## config.mk

```make
export PLATFORM = ihp-sg13g2
export DESIGN_NAME = intack_sequencer
export DESIGN_NICKNAME = d
export VERILOG_FILES = /design/src/rtl/intack_sequencer.sv
export SDC_FILE = /design/constraint.sdc
export NUM_CORES = 1
export LEC_CHECK = 0
export ABC_AREA = 1
export CELL_PAD_IN_SITES_DETAIL_PLACEMENT = 1
export CELL_PAD_IN_SITES_GLOBAL_PLACEMENT = 1
export CORE_AREA = 25 25 88 91
export DETAILED_ROUTE_END_ITERATION = 10
export DIE_AREA = 0 0 113 116
export DONT_BUFFER_PORTS = 1
export GPL_TIMING_DRIVEN = 1
export PLACE_DENSITY = 0.73
export SYNTH_ARGS = -nofsm -noshare
export SYNTH_HDL_FRONTEND = slang
export SYNTH_SLANG_ARGS = --single-unit
```

## constraint.sdc

```tcl
create_clock -name clk -period 1.7 [get_ports clk]
set_input_delay 0.255 -clock clk [delete_from_list [all_inputs] [get_ports clk]]
set_output_delay 0.255 -clock clk [all_outputs]
set_load 0.02 [all_outputs]
```

## src/rtl/intack_sequencer.sv

```systemverilog
// Interrupt-acknowledge initiator for the 8259 PIC: drives the int_ack pulse train and returns the vector.
// Define INTACK_8080_MODE_EN to add the 3-pulse MCS-80 sequence (mode_8080 / opcode_err ports).
module intack_sequencer #(
   parameter int PULSE_WIDTH = 2,
   parameter int GAP_WIDTH   = 2
) (
   input  logic        clk,
   input  logic        reset_n,
   input  logic        INT,
   input  logic        cpu_int_enable,
   input  logic [7:0]  data_bus,
`ifdef INTACK_8080_MODE_EN
   input  logic        mode_8080,
   output logic        opcode_err,
`endif
   output logic        int_ack,
   output logic        busy,
   output logic [15:0] vector,
   output logic        vector_valid,
   input  logic        vector_ready
);

   localparam logic [3:0] PW_LD       = 4'(PULSE_WIDTH - 1);
   localparam logic [3:0] GW_LD       = 4'(GAP_WIDTH - 1);
   localparam logic [7:0] CALL_OPCODE = 8'hCD;

   typedef enum logic [2:0] {
      IDLE = 3'd0,
      ACK1 = 3'd1,
      GAP1 = 3'd2,
      ACK2 = 3'd3,
`ifdef INTACK_8080_MODE_EN
      GAP2 = 3'd4,
      ACK3 = 3'd5,
`endif
      DONE = 3'd6
   } state_t;

   state_t     state_q, state_nxt;
   logic [3:0] cnt_q, cnt_nxt;
   logic       fin;
`ifdef INTACK_8080_MODE_EN
   logic       mode_q, mode_nxt;
   logic       cap_b1, cap_b2;
   logic [7:0] b1_q, b2_q;
`endif

   function automatic logic is_ack(input state_t s);
      is_ack = (s == ACK1) || (s == ACK2);
`ifdef INTACK_8080_MODE_EN
      is_ack = is_ack || (s == ACK3);
`endif
   endfunction

   // next-state: each ACK/GAP phase runs until its down-counter hits zero
   always_comb begin
      state_nxt = state_q;
      cnt_nxt   = cnt_q;
      fin       = 1'b0;
`ifdef INTACK_8080_MODE_EN
      mode_nxt  = mode_q;
      cap_b1    = 1'b0;
      cap_b2    = 1'b0;
`endif
      case (state_q)
         IDLE: begin
            if (INT && cpu_int_enable) begin
               state_nxt = ACK1;
               cnt_nxt   = PW_LD;
`ifdef INTACK_8080_MODE_EN
               mode_nxt  = mode_8080;
`endif
            end
         end
         ACK1: begin
            if (cnt_q == 4'd0) begin
               state_nxt = GAP1;
               cnt_nxt   = GW_LD;
`ifdef INTACK_8080_MODE_EN
               cap_b1    = 1'b1;
`endif
            end else begin
               cnt_nxt = cnt_q - 4'd1;
            end
         end
         GAP1: begin
            if (cnt_q == 4'd0) begin
               state_nxt = ACK2;
               cnt_nxt   = PW_LD;
            end else begin
               cnt_nxt = cnt_q - 4'd1;
            end
         end
         ACK2: begin
            if (cnt_q == 4'd0) begin
`ifdef INTACK_8080_MODE_EN
               if (mode_q) begin
                  state_nxt = GAP2;
                  cnt_nxt   = GW_LD;
                  cap_b2    = 1'b1;
               end else begin
                  state_nxt = DONE;
                  fin       = 1'b1;
               end
`else
               state_nxt = DONE;
               fin       = 1'b1;
`endif
            end else begin
               cnt_nxt = cnt_q - 4'd1;
            end
         end
`ifdef INTACK_8080_MODE_EN
         GAP2: begin
            if (cnt_q == 4'd0) begin
               state_nxt = ACK3;
               cnt_nxt   = PW_LD;
            end else begin
               cnt_nxt = cnt_q - 4'd1;
            end
         end
         ACK3: begin
            if (cnt_q == 4'd0) begin
               state_nxt = DONE;
               fin       = 1'b1;
            end else begin
               cnt_nxt = cnt_q - 4'd1;
            end
         end
`endif
         DONE: begin
            if (vector_ready) begin
               state_nxt = IDLE;
            end
         end
         default: state_nxt = IDLE;
      endcase
   end

   // state register; outputs are flopped from the next state so none is combinational
   always_ff @(posedge clk or negedge reset_n) begin
      if (!reset_n) begin
         state_q      <= IDLE;
         cnt_q        <= 4'd0;
         int_ack      <= 1'b0;
         busy         <= 1'b0;
         vector_valid <= 1'b0;
         vector       <= 16'h0000;
`ifdef INTACK_8080_MODE_EN
         mode_q       <= 1'b0;
         opcode_err   <= 1'b0;
`endif
      end else begin
         state_q      <= state_nxt;
         cnt_q        <= cnt_nxt;
         int_ack      <= is_ack(state_nxt);
         busy         <= (state_nxt != IDLE);
         vector_valid <= (state_nxt == DONE);
`ifdef INTACK_8080_MODE_EN
         mode_q       <= mode_nxt;
         if (fin) begin
            vector     <= mode_q ? {data_bus, b2_q} : {8'h00, data_bus};
            opcode_err <= mode_q && (b1_q != CALL_OPCODE);
         end
`else
         if (fin) begin
            vector <= {8'h00, data_bus};
         end
`endif
      end
   end

`ifdef INTACK_8080_MODE_EN
   // intermediate bytes never reach an output directly, so they need no reset
   always_ff @(posedge clk) begin
      if (cap_b1) b1_q <= data_bus;
      if (cap_b2) b2_q <= data_bus;
   end
`endif

endmodule

```

==> flow_summary.ini, run 1 <==
[power_and_ir_drop]
powerDensity_nw_per_um2 = 932
p_leak_uw = 0.153
irDropWorstVdd_mv = 6.73

[clock_network]
cts_buffers = 5
cts_sinks = 16
cts_max_path_buffers = 2
cts_root_buffer = buf_2
clk_pin_slew_ps = 50
ctsHoldBuffers = 0
post-cts-setup-buffers = 0
cts_tree = done
worstSkewPairLatency_ps = 180
ctsHtreeMaxLevel = 2
ctsResizeCount = 0

[synth]
synthMuxAreaShare_pct = 0
synth_comb_area_leader = simple AND/OR/NAND/NOR gates
yosys_warnings = 1
yosys.area.top_type = dfrbpq_1
synth_xor_area_share_pct = 0.993
postSynthCellCount = 99
synth_compound_area_share_pct = 8.06
synth_top_cell_area_share_pct = 53.6
avgSynthCellArea_um2 = 14.8
ys_ff_latch = 16
yosysSeqAreaShare_pct = 53.6
synth_top_cells_by_area = dfrbpq_1 (54%), nand2_1 (11%), inv_1 (7.1%)
synth.cell_area_um2 = 1460
synth.distinct_cells = 18
yosys.area_share.simple_pct = 21.7

[grt]
grt_first_pass_wirelength_um = 4410
grt_overflow = 0
grt_max_degree = 17
grt_pass1_vias = 645
grt_usage_pct = 3.33
antenna_found_initial = 0

[critical_path]
cp_max_fo = 8
path_class = flip-flop to flip-flop
max_stage_delay_ps = 240
crit_path_end_kind = flip-flop
cp_cell_sequence = nor2_2 > nand2_2 > nor2_2 > nand3_1 > buf_1 > o21ai_1
worst-path-buf-inv = 1
critical-path-top-delay-family = simple AND/OR/NAND/NOR gates
cp-start-kind = flip-flop
crit_cells = 6
cp_common_cell = nor2_2
arrival_ps = 1220
ff2ff_path_depth = 6
worstPathRequired_ps = 1750
cpMaxStageDelayCell = nand3_1

[timing]
grt_setup_unrepaired = no
setup_tns_ps = 0
min_period_over_period_pct = 69.0
maxClockFrequency_mhz = 853
fin_skew_ps = 3.80
finalHoldViolCount = 0
slew_headroom_pct = 89.2
setup_viol = 0
period_minus_slack_ps = 1170
tightest_slew_ps = 270
drv_fanout = 0
drv_slew = 0

[die]
die_h_um = 116
die_w_um = 113
taps = 0
rows = 17
core_area_um2 = 4010
pin_count = 32
dieArea_um2 = 13100
initial_utilization_pct = 36.5

[job]
maxCapViolCount = 0

[finish]
final_cells = 103
diodes = 0
drive_above_1_share_pct = 7.77
layout_common_cells = nand2_1 (22), inv_1 (19), dfrbpq_1 (16)
final_common_cell = nand2_1
synthToLayoutAreaGrowth_pct = -0.496
fillers = 302
finalNetCount = 118

[placement]
gp_congestion = 0.513
numPortBuffers = 0
dp_hpwl_um = 2310
dp_cells = 98

[outcome]
status = finished, final reports clean

[route]
vias = 566
first_pass_iters = 4
wl_um = 2800
route.detailed.drc = 0
wl_per_cell_um = 27.2
via_per_inst = 5.50
drt_first_iter_violations = 58
drtAntennaViolNets = 0

[min_path]
worstHoldPathType = primary input to async pin
[cell families after synthesis]
kind of cell | after synthesis
AND/OR/NAND/NOR | 39
flip-flops | 16
XOR/XNOR | 1
buffers and inverters | 29
other | 1
AO/OA/AOI/OAI | 13
[worst register-to-register path: cells and delay by family, from the launching register on]
kind                   cells  stage delay (ps)
buffers and inverters      1              200
DFF                        1              210
and+or+nand+nor            4              520
AOI/OAI and AO/OA          1              110
[routing by layer]
metal / GRT usage [%] / up-vias / routed length [µm]
Metal1: - / 310 / -
Metal2: 7.45 / 246 / 1390
Metal3: 5.96 / 10 / 1360
Metal4: 0 / 0 / 50
Metal5: 0 / - / 0
[where the power goes]
part | internal (µW) | switching (µW)
Combinational | 118 | 197
Clock | 58.0 | 75.8
Sequential | 750 | 158
Total | 926 | 431
[synthesized netlist by cell type (all sizes together)]
master / n
nand2: 23
inv: 19
dfrbpq: 16
o21ai: 11
buf: 10
nor2: 6
nand3: 5
a21oi: 2
nand4: 2
nand2b: 1
nor2b: 1
nor4: 1
tielo: 1
xnor2: 1
[registers in the layout, summed over array words and instances (netlist names)]
name and cells:
vector 8, cnt_q 4, state_q 2, busy 1, vector_valid 1
[stage by stage]
step | hold slack, ps | power (µW) | cell area, µm² | worst slack, ps | utilization (%)
2_1_floorplan | 265 | 1170 | 1510 | 833 | -
3_3_place_gp | 276 | 1220 | 1410 | 596 | 35.2
3_5_place_dp | 283 | 1240 | 1410 | 533 | 35.2
4_1_cts | 166 | 1380 | 1460 | 503 | 36.3
5_1_grt | 142 | 1470 | 1460 | 387 | 36.3
6_report | 169 | 1360 | 1460 | 528 | 36.3
[final timing paths]
path | start | end | slack, ps
max in group asynchronous | reset_n | vector[6] | 1510
setup / recovery | cnt_q[0] | vector[0] | 530
min in group clk | data_bus[2] | vector[2] | 190
setup reg to reg | cnt_q[0] | vector[0] | 530
hold reg to reg | cnt_q[2] | cnt_q[2] | 290
hold / removal | reset_n | cnt_q[0] | 170
[area by class of cell]
| cell class | count | area, µm² | area share, % |
|---|---|---|---|
| Clock buffer | 5 | 45.4 | 3.12 |
| Inverter | 19 | 103 | 7.11 |
| Multi-Input combinational cell | 53 | 450 | 30.9 |
| Sequential cell | 16 | 784 | 53.9 |
| Tie cell | 8 | 58.1 | 3.99 |
| Timing Repair Buffer | 2 | 14.5 | 0.998 |
No activity file was read; power rests on OpenSTA's default activity.
==> inputs of run 2 (changes only) <==
==> constraint.sdc (replaced) <==
create_clock -name clk -period 1.2 [get_ports clk]
set_input_delay 0.18 -clock clk [delete_from_list [all_inputs] [get_ports clk]]
set_output_delay 0.18 -clock clk [all_outputs]
set_load 0.02 [all_outputs]
==> run 2 against run 1 <==
Compared with the run above: global-route usage about the same; clock power increased by 46%; die area unchanged; count of clock-buffer cells in the layout unchanged; final cell count increased by 3.9%; power increased by 44%; first-iteration DRC count decreased by 47%; clock skew increased by 2.8 ps; via count increased by 4.6%; fmax increased by 14%; sequential share of layout area decreased by 1.4 points.
==> flow_summary.ini, run 2 (synthesized netlist as in run 1, its figures left out) <==
[min_path]
worstHoldPathType = primary input to async pin

[timing]
setup_ws_ps = 174
slew_headroom_pct = 91.9
maxClockFrequency_mhz = 975
drv_slew = 0
period_minus_slack_ps = 1030
drv_fanout = 0
setup_tns_ps = 0
hold_ws_ps = 96.4
tightest_slew_ps = 202
grt_setup_unrepaired = no
fin_skew_ps = 6.57
min_period_over_period_pct = 85.5
finalHoldViolCount = 0
setup_viol = 0

[grt]
grt_max_degree = 17
grt_overflow = 0
grt_pass1_vias = 643
grt_first_pass_wirelength_um = 4320
grt_usage_pct = 3.30
antenna_found_initial = 0

[die]
rows = 17
die_h_um = 116
core_area_um2 = 4010
die_w_um = 113
initial_utilization_pct = 36.5
taps = 0
dieArea_um2 = 13100
pin_count = 32

[power_and_ir_drop]
irDropWorstVdd_mv = 7.08
p_total_uw = 1960
p_leak_uw = 0.150
powerDensity_nw_per_um2 = 1310

[finish]
final_common_cell = nand2_1
finalNetCount = 122
top_register = vector
final_core_util_pct = 37.2
diodes = 0
drive_above_1_share_pct = 9.35
synthToLayoutAreaGrowth_pct = 2.11
largest_reg_flops = 8
layout_common_cells = nand2_1 (22), inv_1 (19), dfrbpq_1 (16)
reg.largest.list = vector x8, cnt_q x4, state_q x2
fillers = 308

[critical_path]
worstPathRequired_ps = 1240
cp-start-kind = flip-flop
arrival_ps = 1070
cp_common_cell = nor2_2
cp_cell_sequence = nor2_2 > nand2_2 > nor2_2 > nand3_1 > buf_4 > buf_2 > o21ai_1
crit_path_end_kind = flip-flop
path_class = flip-flop to flip-flop
cpMaxStageDelayCell = dfrbpq_1
max_stage_delay_ps = 210
cp_max_fo = 8

[clock_network]
ctsHoldBuffers = 0
cts_sinks = 16
cts_tree = done
ctsHtreeMaxLevel = 2
clk_pin_slew_ps = 50
cts_buffers = 5
cts_root_buffer = buf_2
worstSkewPairLatency_ps = 180
cts_max_path_buffers = 2

[route]
drt_first_iter_violations = 31
wl_per_cell_um = 26.7
wl_metal2_um = 1450
via_per_inst = 5.53
route.detailed.drc = 0
first_pass_iters = 4
wl_metal4_um = 37
wl_um = 2860
vias = 592
drtAntennaViolNets = 0
dr_wl_metal3_um = 1380

[outcome]
status = finished, final reports clean

[placement]
numPortBuffers = 0
dp_hpwl_um = 2390
dp_worst_setup_slack_ps = 66.5
gp_congestion = 0.500

[job]
maxCapViolCount = 0
[run 2: worst max-delay path: cells and delay by family (launching register included)]
family | cells | cell delay [ps]
buffers and inverters | 2 | 210
AND/OR/NAND/NOR | 4 | 370
AO/OA/AOI/OAI | 1 | 100
flip-flops | 1 | 210
[run 2: where the power goes]
part           switching [µW]  internal (µW)  total, µW
logic                     320            185        505
clock network             112           82.4        195
registers                 196           1060       1260
[run 2: worst paths after layout]
kind                       cells past startpoint        start      endpoint  slack, ps
setup / recovery                               7     cnt_q[0]     vector[0]        170
hold / removal                                 0      reset_n  vector_valid        100
min in group clk                               2  data_bus[3]     vector[3]        110
hold reg to reg                                2     cnt_q[2]      cnt_q[2]        290
max in group asynchronous                      0      reset_n     vector[7]       1080
setup reg to reg                               7     cnt_q[0]     vector[0]        170
[run 2: metrics by stage]
step,area [µm²],instances
after floorplan,1510,106
after global placement,1430,100
after detailed placement,1430,100
after CTS,1470,105
after global routing,1490,107
final,1490,107
[run 2: layer usage]
metal | part of all wire, % | up-vias | GRT usage (%)
Metal1 | - | 318 | -
Metal2 | 51 | 270 | 7.77
Metal3 | 48 | 4 | 5.63
Metal4 | 1.3 | 0 | 0
Metal5 | 0 | - | 0
[run 2: area by class of cell]
| cell class | instances | area [µm²] | area share, % |
|---|---|---|---|
| tie cells | 8 | 58.1 | 3.89 |
| flip-flops and latches | 16 | 784 | 52.5 |
| clock buffers | 5 | 45.4 | 3.04 |
| inverters | 19 | 103 | 6.93 |
| multi-input cells | 53 | 450 | 30.1 |
| repair buffers | 6 | 52.6 | 3.52 |
[run 2: repair_timing]
item	4_1_cts	5_1_grt
resized for setup	0	0
setup buffers	0	2
endpoints found under the setup margin	0	10
endpoints found under the hold margin	0	0
==> inputs of run 3 (changes only) <==
--- a/config.mk
+++ b/config.mk
@@ -5,7 +5,6 @@
 export SDC_FILE = /design/constraint.sdc
 export NUM_CORES = 1
 export LEC_CHECK = 0
-export ABC_AREA = 1
 export CELL_PAD_IN_SITES_DETAIL_PLACEMENT = 1
 export CELL_PAD_IN_SITES_GLOBAL_PLACEMENT = 1
 export CORE_AREA = 25 25 88 91
@@ -13,7 +12,7 @@
 export DIE_AREA = 0 0 113 116
 export DONT_BUFFER_PORTS = 1
 export GPL_TIMING_DRIVEN = 1
-export PLACE_DENSITY = 0.73
+export PLACE_DENSITY_LB_ADDON = 0.2
 export SYNTH_ARGS = -nofsm -noshare
 export SYNTH_HDL_FRONTEND = slang
 export SYNTH_SLANG_ARGS = --single-unit
==> run 3 against run 2 <==
Compared with the run above: synthesized area fell by 6.0%; sequential power is essentially flat; hold slack worse by 3.4 ps; largest cell class unchanged; critical path depth fell by 4; critical endpoint is now vector[1]; sequential share of layout area grew 3.0 points; die area unchanged; utilization shrank 2.0 points; via count fell by 17%; highest routed layer unchanged; first-iteration DRC count increased by 29%.
==> flow_summary.ini, run 3 <==
[outcome]
status = finished, final reports clean

[critical_path]
arrival_ps = 1140
worst-path-buf-inv = 0
cp_cell_sequence = nor4_2 > and4_1 > mux2_1
path_class = flip-flop to flip-flop
cpMaxStageDelayCell = and4_1
cp-start-kind = flip-flop
critical-path-top-delay-family = simple AND/OR/NAND/NOR gates
worstPathRequired_ps = 1270
max_stage_delay_ps = 340
cp_max_fo = 8
ff2ff_path_depth = 3
crit_path_end_kind = flip-flop
crit_cells = 3
reg2reg_setup_slack_ps = 120

[die]
pin_count = 32
taps = 0
rows = 17
initial_utilization_pct = 34.3
die_w_um = 113
dieArea_um2 = 13100
die_h_um = 116
core_area_um2 = 4010

[timing]
drv_slew = 0
finalHoldViolCount = 0
drv_fanout = 0
period_minus_slack_ps = 1080
grt_setup_unrepaired = no
setup_viol = 0
slew_headroom_pct = 91.1
fin_skew_ps = 5.58
tightest_slew_ps = 223
maxClockFrequency_mhz = 929
setup_ws_ps = 124
min_period_over_period_pct = 89.7
setup_tns_ps = 0

[route]
wl_um = 2640
drt_first_iter_violations = 40
drtAntennaViolNets = 0
first_pass_iters = 4
wl_per_cell_um = 33.5
vias = 493
route.detailed.drc = 0
via_per_inst = 6.24

[synth]
avgSynthCellArea_um2 = 18.8
synth.cell_area_um2 = 1380
postSynthCellCount = 73
yosys.area.top_type = dfrbpq_1
yosys_warnings = 1
yosysSeqAreaShare_pct = 57.0
yosysMostFrequentCell = dfrbpq_1
synth_top_cells_by_area = dfrbpq_1 (57%), mux2_1 (11%), buf_1 (4.7%)
synth_top_cell_area_share_pct = 57.0
yosys-top-cells-count = dfrbpq_1 (16), buf_1 (9), mux2_1 (8)
ys_ff_latch = 16
synth-main-ff-cell = dfrbpq_1
synth.distinct_cells = 20

[finish]
diodes = 0
finalNetCount = 94
final_cells = 79
layout_common_cells = dfrbpq_1 (16), mux2_1 (8), tielo (8)
drive_above_1_share_pct = 7.59
largest_reg_flops = 8
final_common_cell = dfrbpq_1
fillers = 283
synthToLayoutAreaGrowth_pct = 2.64
top_register = vector
reg.largest.list = vector x8, cnt_q x4, state_q x2

[power_and_ir_drop]
swShare_pct = 29.3
seqPwrFrac_pct = 64.9
p_comb_share_pct = 25.0
p_leak_uw = 0.161
irDropWorstVdd_mv = 3.01
powerDensity_nw_per_um2 = 1360
p_switching_uw = 563
internal_power_uw = 1360
pwr-share-clk_pct = 10.1

[placement]
dp_cells = 74
dp_worst_setup_slack_ps = 120
gp_congestion = 0.538
numPortBuffers = 0
dp_hpwl_um = 2100

[grt]
grt_max_degree = 17
grt_usage_pct = 3.00
grt-busiest-layer = Metal2
gr-usage-metal3_pct = 5.32
grt_overflow = 0
grt_first_pass_wirelength_um = 3950
use_metal2_pct = 6.79
use_metal4_pct = 0
antenna_found_initial = 0
grt_pass1_vias = 537

[clock_network]
ctsResizeCount = 0
cts_tree = done
cts_max_path_buffers = 2
worstSkewPairLatency_ps = 180
cts_buffers = 5
ctsHtreeMaxLevel = 2
post-cts-setup-buffers = 0
ctsHoldBuffers = 0
cts_root_buffer = buf_2
clk_pin_slew_ps = 50
cts_sinks = 16

[min_path]
worstHoldPathType = primary input to async pin

[job]
maxCapViolCount = 0
run 3: changes by cell type in the layout (fill, tap and decap cells not counted), sizes merged, moves of 2 or more:
cell | previous run | this run
nand4 | 2 | 0
buf | 11 | 9
inv | 19 | 1
mux2 | 0 | 8
nand3 | 5 | 2
nor2b | 1 | 4
nand2b | 1 | 3
nand2 | 23 | 4
a21oi | 2 | 6
o21ai | 11 | 5
run 3: power by group through the flow:
| stage | clock [µW] | sequential, µW | combinational (µW) |
|---|---|---|---|
| floorplan | 0 | 1250 | 388 |
| global placement | 0 | 1270 | 475 |
| detailed placement | 0 | 1260 | 484 |
| CTS | 201 | 1250 | 490 |
| global route | 225 | 1280 | 553 |
| finish | 194 | 1250 | 480 |
run 3: logic make-up (layout without fill, tap and decap cells):
family / count (synthesis) / in the layout / synth area share [%]
AND/OR/NAND/NOR: 24 / 24 / 16.0
flip-flops: 16 / 16 / 57.0
AO/OA/AOI/OAI: 13 / 13 / 9.10
buffers and inverters: 11 / 10 / 6.86
multiplexers: 8 / 8 / 10.6
other: 1 / 8 / 0.528
run 3: worst paths after layout:
| check | start | to |
|---|---|---|
| min reg2reg | cnt_q[3] | cnt_q[3] |
| max | cnt_q[0] | vector[1] |
| max in group asynchronous | reset_n | vector[5] |
| min | reset_n | cnt_q[3] |
| min in group clk | data_bus[4] | vector[4] |
| max reg2reg | cnt_q[0] | vector[1] |
run 3: metrics by stage:
| step | cell area [µm²] | total power (µW) | utilization [%] | hold WS [ps] |
|---|---|---|---|---|
| 2_1_floorplan | 1430 | 1630 | - | 276 |
| 3_3_place_gp | 1370 | 1750 | 34.1 | 290 |
| 3_5_place_dp | 1370 | 1750 | 34.1 | 290 |
| 4_1_cts | 1410 | 1940 | 35.2 | 94.1 |
| 5_1_grt | 1410 | 2050 | 35.2 | 69.6 |
| 6_report | 1410 | 1920 | 35.2 | 93.1 |
run 3: routing by layer:
metal   share of wire [%]  routed length [µm]
Metal5                  0                   0
Metal2                 49                1310
Metal4               0.19                   5
Metal3                 50                1330
run 3: layout make-up:
type	count	area, µm²	area share [%]
inverters	1	5.44	0.386
flip-flops and latches	16	784	55.5
tie cells	8	58.1	4.11
clock buffers	5	45.4	3.21
multi-input cells	45	490	34.7
repair buffers	4	29.0	2.06
run 3: worst reg2reg max path: stages (launching register included):
cell	delay, ps
dfrbpq_1	240
nor4_2	180
and4_1	340
mux2_1	210
